**config.mk**
```make
export PLATFORM = asap7
export DESIGN_NAME = id_hazard_ctrl_flat
export DESIGN_NICKNAME = d
export VERILOG_FILES = /design/src/rtl/id_hazard_if.sv /design/src/rtl/id_hazard_ctrl.sv /design/src/flat_wrapper.sv
export SDC_FILE = /design/constraint.sdc
export NUM_CORES = 1
export LEC_CHECK = 0
export ABC_AREA = 0
export BUFFER_PORTS_ARGS = -buffer_cell BUFx2_ASAP7_75t_R
export CAP_MARGIN = 5
export CORE_MARGIN = 1
export CORE_UTILIZATION = 45
export CORNER = TC
export DETAILED_ROUTE_END_ITERATION = 12
export PLACE_DENSITY = 0.69
export SLEW_MARGIN = 0
export SYNTH_ARGS = -nofsm -noshare
export SYNTH_HDL_FRONTEND = slang
export SYNTH_SLANG_ARGS = --single-unit
```
**constraint.sdc**
```tcl
# times in ps, capacitances in fF
create_clock -name clk -period 940 [get_ports clk]
set_input_delay 94 -clock clk [delete_from_list [all_inputs] [get_ports clk]]
set_output_delay 94 -clock clk [all_outputs]
set_load 2 [all_outputs]
```
**src/rtl/id_hazard_if.sv**
```systemverilog
// rtl/id_hazard_if.sv - ID-stage decode/hazard handshake bundle between decoder and hazard controller
interface id_hazard_if #(
  parameter int REG_ADDR_LEN = 5,
  parameter int CNT_W        = 16
);
  logic                         id_valid;
  logic                         regaRd;
  logic [REG_ADDR_LEN-1:0]      regaAddr;
  logic                         regbRd;
  logic [REG_ADDR_LEN-1:0]      regbAddr;
  logic                         regcWr;
  logic [REG_ADDR_LEN-1:0]      regcAddr;
  logic                         stall;
  logic                         issue;
  logic                         bubble;
  logic [2**REG_ADDR_LEN-1:0]   pend_mask;
  logic [CNT_W-1:0]             stall_cnt;

  modport master (
    output id_valid, regaRd, regaAddr, regbRd, regbAddr, regcWr, regcAddr,
    input  stall, issue, bubble, pend_mask, stall_cnt
  );

  modport slave (
    input  id_valid, regaRd, regaAddr, regbRd, regbAddr, regcWr, regcAddr,
    output stall, issue, bubble, pend_mask, stall_cnt
  );
endinterface

```
**src/rtl/id_hazard_ctrl.sv**
```systemverilog
// rtl/id_hazard_ctrl.sv - RAW scoreboard that stalls ID and bubbles EX on pending register writes
module id_hazard_ctrl #(
  parameter int REG_ADDR_LEN = 5,
  parameter int WB_LAT       = 3,
  parameter int WR_BYPASS    = 1,
  parameter int CNT_W        = 16
) (
  input  logic        clk,
  input  logic        rst,
  input  logic        hold,
  input  logic        clr_cnt,
  id_hazard_if.slave  id
);
  // Slots at or beyond NCHK are either retired or being written this cycle (write-first regfile).
  localparam int NCHK = WB_LAT - WR_BYPASS;

  logic [WB_LAT-1:0]            v_q;
  logic [REG_ADDR_LEN-1:0]      addr_q [WB_LAT];
  logic [CNT_W-1:0]             cnt_q;
  logic [CNT_W-1:0]             cnt_d;
  logic                         match_a;
  logic                         match_b;
  logic                         hazard;
  logic                         issue_d;
  logic                         slot_v_d;
  logic [2**REG_ADDR_LEN-1:0]   pend_d;

  always_comb begin
    match_a = 1'b0;
    match_b = 1'b0;
    for (int i = 0; i < NCHK; i++) begin
      if (v_q[i] && (addr_q[i] == id.regaAddr)) match_a = 1'b1;
      if (v_q[i] && (addr_q[i] == id.regbAddr)) match_b = 1'b1;
    end
  end

  assign hazard   = id.id_valid &
                    ((id.regaRd & (id.regaAddr != '0) & match_a) |
                     (id.regbRd & (id.regbAddr != '0) & match_b));
  assign issue_d  = id.id_valid & ~hazard & ~hold;
  assign slot_v_d = issue_d & id.regcWr & (id.regcAddr != '0);

  always_comb begin
    pend_d = '0;
    for (int i = 0; i < WB_LAT; i++) begin
      if (v_q[i]) pend_d[addr_q[i]] = 1'b1;
    end
    pend_d[0] = 1'b0;
  end

  always_comb begin
    cnt_d = cnt_q;
    if (clr_cnt) begin
      cnt_d = '0;
    end else if (hazard && (cnt_q != '1)) begin
      cnt_d = cnt_q + {{(CNT_W-1){1'b0}}, 1'b1};
    end
  end

  assign id.stall     = ~rst & id.id_valid & (hazard | hold);
  assign id.issue     = ~rst & issue_d;
  assign id.bubble    = ~rst & ~hold & ~issue_d;
  assign id.pend_mask = rst ? '0 : pend_d;
  assign id.stall_cnt = cnt_q;

  // hold freezes both the tracker and the counter, including a clear request.
  always_ff @(posedge clk) begin
    if (rst) begin
      v_q   <= '0;
      cnt_q <= '0;
    end else if (!hold) begin
      for (int i = 1; i < WB_LAT; i++) begin
        v_q[i]    <= v_q[i-1];
        addr_q[i] <= addr_q[i-1];
      end
      v_q[0]    <= slot_v_d;
      addr_q[0] <= id.regcAddr;
      cnt_q     <= cnt_d;
    end
  end
endmodule
```
**src/flat_wrapper.sv**
```systemverilog
// flat-port wrapper written by rule: the top's interface ports become plain ports
module id_hazard_ctrl_flat 
#(
  parameter int REG_ADDR_LEN = 5,
  parameter int WB_LAT       = 3,
  parameter int WR_BYPASS    = 1,
  parameter int CNT_W        = 16
)
  (clk, rst, hold, clr_cnt, id_id_valid, id_regaRd, id_regaAddr, id_regbRd, id_regbAddr, id_regcWr, id_regcAddr, id_stall, id_issue, id_bubble, id_pend_mask, id_stall_cnt);
  id_hazard_if #(.REG_ADDR_LEN(REG_ADDR_LEN), .CNT_W(CNT_W)) id_i ();
  input  logic clk;
  input  logic rst;
  input  logic hold;
  input  logic clr_cnt;
  input wire logic [$bits(id_i.id_valid)-1:0] id_id_valid;
  input wire logic [$bits(id_i.regaRd)-1:0] id_regaRd;
  input wire logic [$bits(id_i.regaAddr)-1:0] id_regaAddr;
  input wire logic [$bits(id_i.regbRd)-1:0] id_regbRd;
  input wire logic [$bits(id_i.regbAddr)-1:0] id_regbAddr;
  input wire logic [$bits(id_i.regcWr)-1:0] id_regcWr;
  input wire logic [$bits(id_i.regcAddr)-1:0] id_regcAddr;
  output wire logic [$bits(id_i.stall)-1:0] id_stall;
  output wire logic [$bits(id_i.issue)-1:0] id_issue;
  output wire logic [$bits(id_i.bubble)-1:0] id_bubble;
  output wire logic [$bits(id_i.pend_mask)-1:0] id_pend_mask;
  output wire logic [$bits(id_i.stall_cnt)-1:0] id_stall_cnt;
  assign id_i.id_valid = id_id_valid;
  assign id_i.regaRd = id_regaRd;
  assign id_i.regaAddr = id_regaAddr;
  assign id_i.regbRd = id_regbRd;
  assign id_i.regbAddr = id_regbAddr;
  assign id_i.regcWr = id_regcWr;
  assign id_i.regcAddr = id_regcAddr;
  assign id_stall = id_i.stall;
  assign id_issue = id_i.issue;
  assign id_bubble = id_i.bubble;
  assign id_pend_mask = id_i.pend_mask;
  assign id_stall_cnt = id_i.stall_cnt;
  id_hazard_ctrl #(.REG_ADDR_LEN(REG_ADDR_LEN), .WB_LAT(WB_LAT), .WR_BYPASS(WR_BYPASS), .CNT_W(CNT_W)) u_core (.clk(clk), .rst(rst), .hold(hold), .clr_cnt(clr_cnt), .id(id_i));
endmodule
```
==> out/qor.yml, run 1 <==
synth:
  yosys_register_bits: 34
  ys.flop_type: "DFFHQNx1"
  synth_cells: 409
  yosysSeqAreaShare_pct: 21.5
  post_synth_main_area_contributors: "DFFHQNx1 22%, OA21x2 6.4%, XOR2x2 6.3%"
  synth_area_leader_cell: "DFFHQNx1"
  synth_common_cells: "52 x INVx1, 34 x DFFHQNx1, 31 x NOR2x1"
  async_flop_share_pct: 0
  ys_types: 33
  syn_avg_cell_area_um2: 0.113
  synth_top_area_share_pct: 21.5
  synth.most_common_cell: "INVx1"
  yosys_warnings: 2
  syn_nets: 432
  netlist_area_um2: 46.1
global_route:
  grtUsagem4_pct: 2.47
  grt_max_degree: 41
  grt-ovfl-total: 0
  grt.total_usage_pct: 9.36
  grt_first_pass_wirelength_um: 1810
  use_m2_pct: 22.2
  busiest_layer: "M2"
  gr-usage-m3_pct: 18.4
  grt_pass1_vias: 3691
clocking:
  clockBufferDepth: 2
  clock_latency_ps: 55
  post-cts-setup-buffer-count: 0
  cts-hold-fix-buffers: 0
  htreeDepth: 2
  clockRootBuffer: "BUFx2"
  cts_tree: "done"
  clkTransAtPathRegs_ps: 33
  cts.sinks: 34
  cts_inserted_buffers: 5
  post_cts_resized: 0
setup_path:
  critPathLaunchType: "primary input"
  worst-path-max-fanout: 40
  path_buf_inv: 3
  cp_top_family: "buffers and inverters"
  cp_slowest_stage_delay_ps: 137
  worstPathCellList: "BUFx2, INVx1, OA211x2, BUFx2"
  crit_path_end_kind: "output port"
  worstPathRequired_ps: 846
  crit_slowest_cell: "INVx1"
  crit_type: "primary input to output port"
  path_common_cell: "BUFx2"
  arrival_ps: 442
floorplanning:
  rows: 37
  die-area_um2: 147
  fp.coreArea_um2: 100
  die_h_um: 12.1
  io_pins: 74
  die_width_um: 12.1
  start_util_pct: 45.9
drt:
  drt_iter0_markers: 85
  wl_per_cell_um: 2.18
  drt.antenna.violating_nets: 0
  num_vias: 4224
  wl_um: 1160
  via_per_inst: 7.92
  drtPass1Iterations: 4
  drc: 0
sta:
  rsz0062_at_grt: "false"
  fin_crit_sh_pct: 57.1
  finalSetupTns_ps: 0
  clock_skew_ps: 5.17
  max_slew_margin_pct: 29.4
  finalHoldViolCount: 0
  worst_pin_slew_ps: 226
  fmaxAchievable_ghz: 1.86
  timing.final.crit_period_ps: 536
  finalSetupViolCount: 0
  maxSlewViolCount: 0
power_and_ir_drop:
  ir_drop_v: 0.000656
  p_int_mw: 0.0707
  power.leakage_nw: 46.8
  switchingPower_mw: 0.0429
  p_sw_share_pct: 37.7
  seqPwrFrac_pct: 50.6
  powerDensity_nw_per_um2: 2190
  pwr-share-comb_pct: 29.2
  pwr-share-clk_pct: 20.2
cells_and_area:
  area_growth_pct: 12.7
  drive_gt1_share_pct: 38.8
  diodes: 0
  utilization_pct: 51.8
  stdcell_area_um2: 51.9
  nets: 482
placement:
  place_congestion: 0.571
  post-dp-hpwl_um: 904
  placed_cell_area_um2: 51.4
  io_buffers: 72
min_path:
  hold_path_class: "primary input to flop"
run:
  maxCapViolCount: 0
status:
  status: "finished clean"
final timing paths:
path	slack, ps	cells past startpoint	end	start
setup reg to reg	543	6	u_core.id.stall_cnt[8]$_SDFFE_PP0P_	u_core.addr_q[0][9]$_DFFE_PP_
hold reg to reg	63	1	u_core.id.stall_cnt[15]$_SDFFE_PP0P_	u_core.id.stall_cnt[15]$_SDFFE_PP0P_
setup / recovery	404	4	id_bubble	rst
hold / removal	61	2	u_core.v_q[0]$_SDFFE_PP0N_	id_regcWr
layout make-up:
class | instances | area (um2)
Sequential cell | 34 | 9.91
Inverter | 52 | 2.27
Tap cell | 74 | 2.16
Timing Repair Buffer | 72 | 5.25
Clock buffer | 6 | 0.481
Multi-Input combinational cell | 293 | 31.7
Tie cell | 1 | 0.0437
Fill cell | 587 | 48.4
Clock inverter | 1 | 0.0729
per-layer routing:
metal,wire [um],vias up,part of all wire (%)
M3,558,358,48
M2,426,2211,37
M6,0,0,0
M1,-,1582,-
M4,136,73,12
M7,0,-,0
M5,41,0,3.5
placed cells by master, fill, tap and decap left out, types with 2 or more instances in the layout:
| cell | n |
|---|---|
| OA211x2 | 9 |
| AND3x1 | 28 |
| AO22x1 | 9 |
| OA21x2 | 29 |
| NOR2x1 | 31 |
| AND2x2 | 12 |
| OR3x1 | 29 |
| AO21x1 | 12 |
| AOI22x1 | 2 |
| AOI211x1 | 2 |
| XOR2x2 | 18 |
| OA22x2 | 11 |
| OAI22x1 | 4 |
| AND4x1 | 13 |
| AO31x2 | 2 |
| OR5x1 | 6 |
| DFFHQNx1 | 34 |
| NAND2x1 | 15 |
| OR2x2 | 4 |
| AO221x2 | 9 |
| BUFx2 | 77 |
| INVx1 | 52 |
| AND5x1 | 4 |
| AOI21x1 | 10 |
| OR4x1 | 27 |
per-stage QoR:
stage	setup WS, ps	total power [mW]	hold WS (ps)	cells
after floorplan	561	0.0874	59.2	409
after global placement	408	0.0916	63.8	526
after detailed placement	405	0.0920	63.6	526
after CTS	405	0.113	61.5	533
after global routing	389	0.117	59.5	533
final	404	0.114	60.5	533
cells by family (layout without fill, tap and decap cells):
family,count (synthesis),count (layout),synth area share (%)
and+or+nand+nor,171,171,34.5
xor gates and xnor gates,18,18,6.26
AOI/OAI and AO/OA,104,104,28.1
other,1,1,0.0949
buffers and inverters,81,131,9.52
DFF,34,34,21.5
worst reg2reg max path, stage delays in order, from the launching register on:
cell and delay [ps]:
DFFHQNx1 106, XOR2x2 53, AND5x1 40, AO22x1 29
AO22x1 61, AND3x2 60, AO221x2 36
flip-flops by register name, indices dropped and copies added (netlist names):
signal               cells
u_core.addr_q           15
u_core.id.stall_cnt     16
u_core.v_q               3
power by group through the flow:
stage	clock, mW	sequential [mW]	combinational [mW]
5_1_grt	0.0240	0.0580	0.0346
6_report	0.0230	0.0575	0.0332
3_5_place_dp	0	0.0591	0.0329
2_1_floorplan	0	0.0515	0.0359
3_3_place_gp	0	0.0591	0.0325
4_1_cts	0.0229	0.0573	0.0329
(Power assumes the default switching activity.)
==> run 2: changes to the inputs <==
--- a/config.mk
+++ b/config.mk
@@ -5,14 +5,14 @@
 export SDC_FILE = /design/constraint.sdc
 export NUM_CORES = 1
 export LEC_CHECK = 0
-export ABC_AREA = 0
+export ABC_AREA = 1
 export BUFFER_PORTS_ARGS = -buffer_cell BUFx2_ASAP7_75t_R
 export CAP_MARGIN = 5
 export CORE_MARGIN = 1
 export CORE_UTILIZATION = 45
 export CORNER = TC
 export DETAILED_ROUTE_END_ITERATION = 12
-export PLACE_DENSITY = 0.69
+export PLACE_DENSITY = 0.68
 export SLEW_MARGIN = 0
 export SYNTH_ARGS = -nofsm -noshare
 export SYNTH_HDL_FRONTEND = slang
==> constraint.sdc (replaced) <==
# times in ps, capacitances in fF
create_clock -name clk -period 500 [get_ports clk]
set_input_delay 50 -clock clk [delete_from_list [all_inputs] [get_ports clk]]
set_output_delay 50 -clock clk [all_outputs]
set_load 2 [all_outputs]
==> out/qor.yml, run 2 <==
setup_path:
  worstPathRequired_ps: 450  # -396 ps
  cp_top_family: "buffers and inverters"
  arrival_ps: 353  # -90 ps
  crit_path_end_kind: "output port"
  crit_slowest_cell: "INVx1"
  cp_slowest_stage_delay_ps: 116  # -21 ps
  crit_type: "primary input to output port"
  path_buf_inv: 3  # unchanged
  critPathLaunchType: "primary input"
  worstPathCellList: "BUFx2, INVx1, OA211x2, BUFx2"
  worst-path-max-fanout: 30  # -25%
  path_common_cell: "BUFx2"
clocking:
  post_cts_resized: 0  # unchanged
  clock_latency_ps: 55  # about the same
  clockRootBuffer: "BUFx2"
  cts-hold-fix-buffers: 0  # unchanged
  clkTransAtPathRegs_ps: 36  # +3 ps
  cts.sinks: 34  # unchanged
  cts_inserted_buffers: 5  # unchanged
  htreeDepth: 2  # unchanged
  cts_tree: "done"
  clockBufferDepth: 2  # unchanged
  post-cts-setup-buffer-count: 0  # unchanged
global_route:
  grt-ovfl-total: 0  # unchanged
  grt_max_degree: 33  # -20%
  grt_first_pass_wirelength_um: 1760  # -3.0%
  grt.total_usage_pct: 8.69  # -0.67 points
  grt_pass1_vias: 3862  # +4.6%
drt:
  drt_iter0_markers: 51  # -40%
  drtPass1Iterations: 3  # -1
  wl_per_cell_um: 1.84  # -16%
  via_per_inst: 6.88  # -13%
  drc: 0  # unchanged
  wl_um: 1080  # -7.5%
  num_vias: 4019  # -4.9%
  drt.antenna.violating_nets: 0  # unchanged
power_and_ir_drop:
  power.leakage_nw: 51.4  # +9.9%
  p_sw_share_pct: 35.0  # -2.7 points
  pwr-share-clk_pct: 29.5  # +9.3 points
  switchingPower_mw: 0.0843  # +96%
  p_int_mw: 0.156  # +120%
  power_mw: 0.241  # +110%
  pwr-share-comb_pct: 28.1  # -1.1 points
  seqPwrFrac_pct: 42.5  # -8.1 points
  ir_drop_v: 0.00274  # +320%
  powerDensity_nw_per_um2: 4280  # +96%
cells_and_area:
  area_growth_pct: 13.4
  final_common_cell: "BUFx2"
  largest_reg_flops: 16  # unchanged
  drive_gt1_share_pct: 33.1  # -5.7 points
  nets: 530  # +10%
  diodes: 0  # unchanged
  layout_common_cells: "77 x BUFx2, 59 x INVx1, 46 x NAND2x1"
  fillers: 615  # +4.8%
placement:
  place_congestion: 0.542  # -5.1%
  post-dp-hpwl_um: 859  # -5.0%
  io_buffers: 72  # unchanged
sta:
  finalSetupViolCount: 0  # unchanged
  worst_pin_slew_ps: 206  # -19.6 ps
  maxSlewViolCount: 0  # unchanged
  finalHoldViolCount: 0  # unchanged
  whs_ps: 12.7  # -47.8 ps
  fin_crit_sh_pct: 80.5
  max_slew_margin_pct: 35.5  # +6.1 points
  clock_skew_ps: 7.07  # +1.90 ps
  fmaxAchievable_ghz: 2.48
  finalSetupTns_ps: 0  # unchanged
  timing.final.crit_period_ps: 403
  rsz0062_at_grt: "false"
floorplanning:
  die-area_um2: 156  # +6.3%
  die_h_um: 12.5  # +3.1%
  rows: 38  # +2.7%
  fp.coreArea_um2: 107  # +6.6%
  io_pins: 74  # unchanged
  start_util_pct: 46.3  # +0.41 points
  die_width_um: 12.5  # +3.1%
synth:
  netlist_area_um2: 49.6  # +7.5%
  post_synth_main_area_contributors: "DFFHQNx1 20%, NAND2x1 8.1%, NOR2x1 7.4%"
  synth_cells: 452  # +11%
  syn_nets: 475  # +10%
  synth_top_area_share_pct: 20.0  # -1.5 points
  ys.flop_type: "DFFHQNx1"
  yosys_warnings: 2  # unchanged
  syn_avg_cell_area_um2: 0.110  # -2.7%
  ys_types: 31  # -6.1%
  synth.most_common_cell: "INVx1"
  yosys_register_bits: 34  # unchanged
  async_flop_share_pct: 0  # unchanged
  synth_area_leader_cell: "DFFHQNx1"
  synth_common_cells: "59 x INVx1, 46 x NAND2x1, 42 x NOR2x1"
  yosysSeqAreaShare_pct: 20.0  # -1.5 points
status:
  status: "finished clean"
min_path:
  hold_path_class: "primary input to flop"
run:
  maxCapViolCount: 0  # unchanged
-- run 2: per-stage QoR --
stage / worst slack [ps] / cell area (um2) / std cells / utilization, %
after floorplan: 177 / 49.6 / 452 / -
after global placement: 94.7 / 55.1 / 576 / 51.5
after detailed placement: 92.3 / 55.1 / 576 / 51.5
after CTS: 92.5 / 56.2 / 584 / 52.5
after global routing: 79.7 / 56.2 / 584 / 52.5
final: 97.4 / 56.2 / 584 / 52.5
-- run 2: worst paths after layout --
| kind | cells past startpoint | startpoint | to | slack [ps] |
|---|---|---|---|---|
| worst max-delay path | 4 | rst | id_bubble | 97 |
| worst min-delay path | 2 | id_regcAddr[4] | u_core.addr_q[0][4]$_DFFE_PP_ | 13 |
| worst max register to register | 10 | u_core.addr_q[0][2]$_DFFE_PP_ | u_core.id.stall_cnt[14]$_SDFFE_PP0P_ | 109 |
| worst min register to register | 1 | u_core.id.stall_cnt[15]$_SDFFE_PP0P_ | u_core.id.stall_cnt[15]$_SDFFE_PP0P_ | 53 |
-- run 2: area by class of cell --
class	instances	area (um2)	share of cell area [%]
clock buffers	7	1.01	1.79
clock inverters	1	0.102	0.182
inverters	61	2.71	4.83
multi-input cells	331	34.9	62.0
flip-flops and latches	34	9.91	17.6
well taps	76	2.22	3.94
tie cells	1	0.0437	0.0778
repair buffers	73	5.34	9.50
-- run 2: cells by family (layout without fill, tap and decap cells) --
family	count (synthesis)	in the layout	synth area share [%]
buffers and inverters	86	142	9.56
other	1	1	0.0883
XOR/XNOR	16	16	5.18
AND/OR/NAND/NOR	184	184	35.5
flip-flops	34	34	20.0
AO/OA/AOI/OAI	131	131	29.7
-- run 2: power groups by stage --
| stage | Clock (mW) | Sequential [mW] | Combinational (mW) |
|---|---|---|---|
| 5_1_grt | 0.0734 | 0.103 | 0.0707 |
| 3_5_place_dp | 0 | 0.106 | 0.0671 |
| 2_1_floorplan | 0 | 0.0980 | 0.0676 |
| 3_3_place_gp | 0 | 0.106 | 0.0663 |
| 4_1_cts | 0.0715 | 0.102 | 0.0672 |
| 6_report | 0.0709 | 0.102 | 0.0675 |
-- run 2: per-layer routing --
layer	wire length (um)	track usage (%)	vias to the layer above
M7	0	0	-
M6	0	0	0
M5	46	1.98	0
M4	86	2.23	53
M3	561	19.5	218
M2	382	18.1	2146
M1	-	-	1602
==> run 3: changes to the inputs <==
==> constraint.sdc (replaced) <==
# times in ps, capacitances in fF
create_clock -name clk -period 390 [get_ports clk]
set_input_delay 39 -clock clk [delete_from_list [all_inputs] [get_ports clk]]
set_output_delay 39 -clock clk [all_outputs]
set_load 2 [all_outputs]
==> out/qor.yml, run 3 (synthesis gave the netlist of run 2 again) <==
sta:
  fmaxAchievable_ghz: 2.73
  timing.final.crit_period_ps: 366
  finalSetupViolCount: 0  # unchanged
  clock_skew_ps: 6.00  # -1.07 ps
  whs_ps: 6.34  # -6.39 ps
  rsz0062_at_grt: "false"
  fin_crit_sh_pct: 93.9
  finalHoldViolCount: 0  # unchanged
  finalSetupTns_ps: 0  # unchanged
  worst_pin_slew_ps: 197  # -9.77 ps
  max_slew_margin_pct: 38.6  # +3.1 points
  maxSlewViolCount: 0  # unchanged
drt:
  via_per_inst: 6.73  # -2.2%
  wl_per_cell_um: 1.85  # +0.57%
  drtPass1Iterations: 4  # +1
  drt_iter0_markers: 40  # -22%
  drc: 0  # unchanged
  drt.antenna.violating_nets: 0  # unchanged
  num_vias: 3939  # -2.0%
  wl_um: 1080  # +0.74%
cells_and_area:
  diodes: 0  # unchanged
  final_common_cell: "BUFx2"
  layout_common_cells: "77 x BUFx2, 59 x INVx1, 46 x NAND2x1"
  area_growth_pct: 13.1
  drive_gt1_share_pct: 33.2  # +0.13 points
  fillers: 610  # -0.81%
  stdcell_count: 585  # +0.17%
  largest_reg_flops: 16  # unchanged
  nets: 532  # +0.38%
clocking:
  cts_tree: "done"
  clockBufferDepth: 2  # unchanged
  cts_inserted_buffers: 5  # unchanged
  cts.sinks: 34  # unchanged
  post_cts_resized: 0  # unchanged
  clkTransAtPathRegs_ps: 30  # -6 ps
  clockRootBuffer: "BUFx2"
  clock_latency_ps: 53  # -2 ps
  cts-hold-fix-buffers: 0  # unchanged
  post-cts-setup-buffer-count: 0  # unchanged
  htreeDepth: 2  # unchanged
floorplanning:
  die_width_um: 12.5  # unchanged
  fp.coreArea_um2: 107  # unchanged
  die-area_um2: 156  # unchanged
  die_h_um: 12.5  # unchanged
  io_pins: 74  # unchanged
  rows: 38  # unchanged
  start_util_pct: 46.3  # unchanged
power_and_ir_drop:
  ir_drop_v: 0.00243  # -11%
  power_mw: 0.288  # +20%
  power.leakage_nw: 51.1  # -0.60%
  powerDensity_nw_per_um2: 5150  # +20%
setup_path:
  crit_type: "flop to output port"
  critPathLaunchType: "flop"
  crit_path_end_kind: "output port"
  cp_slowest_stage_delay_ps: 85  # -31 ps
  arrival_ps: 327  # -26 ps
  path_buf_inv: 2  # -1
  worstPathRequired_ps: 351  # -99 ps
  worst-path-max-fanout: 9  # -70%
  worstPathCellList: "INVx1, NAND2x1, NAND3x1, NOR3x1, OAI21x1, AOI21x1, OA211x2, BUFx2"
  crit_slowest_cell: "DFFHQNx1"
  cp_top_family: "flip-flops"
run:
  maxCapViolCount: 0  # unchanged
min_path:
  hold_path_class: "primary input to flop"
global_route:
  grt.total_usage_pct: 8.66  # -0.033 points
  grt_pass1_vias: 3786  # -2.0%
  grt_max_degree: 33  # unchanged
  grt-ovfl-total: 0  # unchanged
  grt_first_pass_wirelength_um: 1740  # -1.1%
placement:
  dp_cells: 578  # +0.35%
  post-dp-hpwl_um: 860  # +0.21%
  place_congestion: 0.535  # -1.4%
  io_buffers: 72  # unchanged
status:
  status: "finished clean"
-- run 3: worst reg2reg max path, stage delays in order, from the launching register on --
cell	delay (ps)
DFFHQNx1	85
INVx1	40
NAND2x1	17
NAND3x1	19
NOR3x1	18
OAI21x1	18
AOI21x1	20
AOI21x1	77
OAI21x1	29
AOI21x1	15
-- run 3: path summary, 6_finish.rpt --
path	from	endpoint	slack, ps	cells after the start
min reg2reg	u_core.id.stall_cnt[15]$_SDFFE_PP0P_	u_core.id.stall_cnt[15]$_SDFFE_PP0P_	53	1
max reg2reg	u_core.addr_q[0][2]$_DFFE_PP_	u_core.id.stall_cnt[13]$_SDFFE_PP0P_	41	9
max	u_core.addr_q[0][2]$_DFFE_PP_	id_bubble	24	8
min	id_regcAddr[0]	u_core.addr_q[0][0]$_DFFE_PP_	6	2
-- run 3: final cells by class --
cell class | count | area [um2] | share of cell area, %
Sequential cell | 34 | 9.91 | 17.7
Multi-Input combinational cell | 331 | 34.9 | 62.2
Tap cell | 76 | 2.22 | 3.96
Tie cell | 1 | 0.0437 | 0.0781
Clock buffer | 7 | 0.773 | 1.38
Timing Repair Buffer | 75 | 5.51 | 9.84
Inverter | 61 | 2.71 | 4.84
-- run 3: routing by layer --
layer | up-vias | wire, um | GRT usage [%] | share of wire (%)
M2 | 2070 | 399 | 19.0 | 37
M5 | 0 | 49 | 2.03 | 4.5
M7 | - | 0 | 0 | 0
M6 | 0 | 0 | 0 | 0
M4 | 57 | 87 | 2.15 | 8.0
M3 | 208 | 547 | 18.5 | 50
M1 | 1604 | - | - | -
-- run 3: through the flow --
step                      cell area [um2]  setup slack, ps  util [%]
after global routing                 56.0             8.52      52.4
after floorplan                      49.6             67.0         -
after CTS                            56.0             22.2      52.4
after global placement               55.3             47.7      51.7
after detailed placement             55.3             41.8      51.7
final                                56.0             23.9      52.4
-- run 3: power breakdown --
group | total [mW] | internal, mW | leakage [nW] | switching [mW]
Sequential | 0.131 | 0.114 | 7.59 | 0.0169
Clock | 0.0703 | 0.0345 | 0.955 | 0.0358
Combinational | 0.0871 | 0.0357 | 42.6 | 0.0513
Total | 0.288 | 0.184 | 51.1 | 0.104
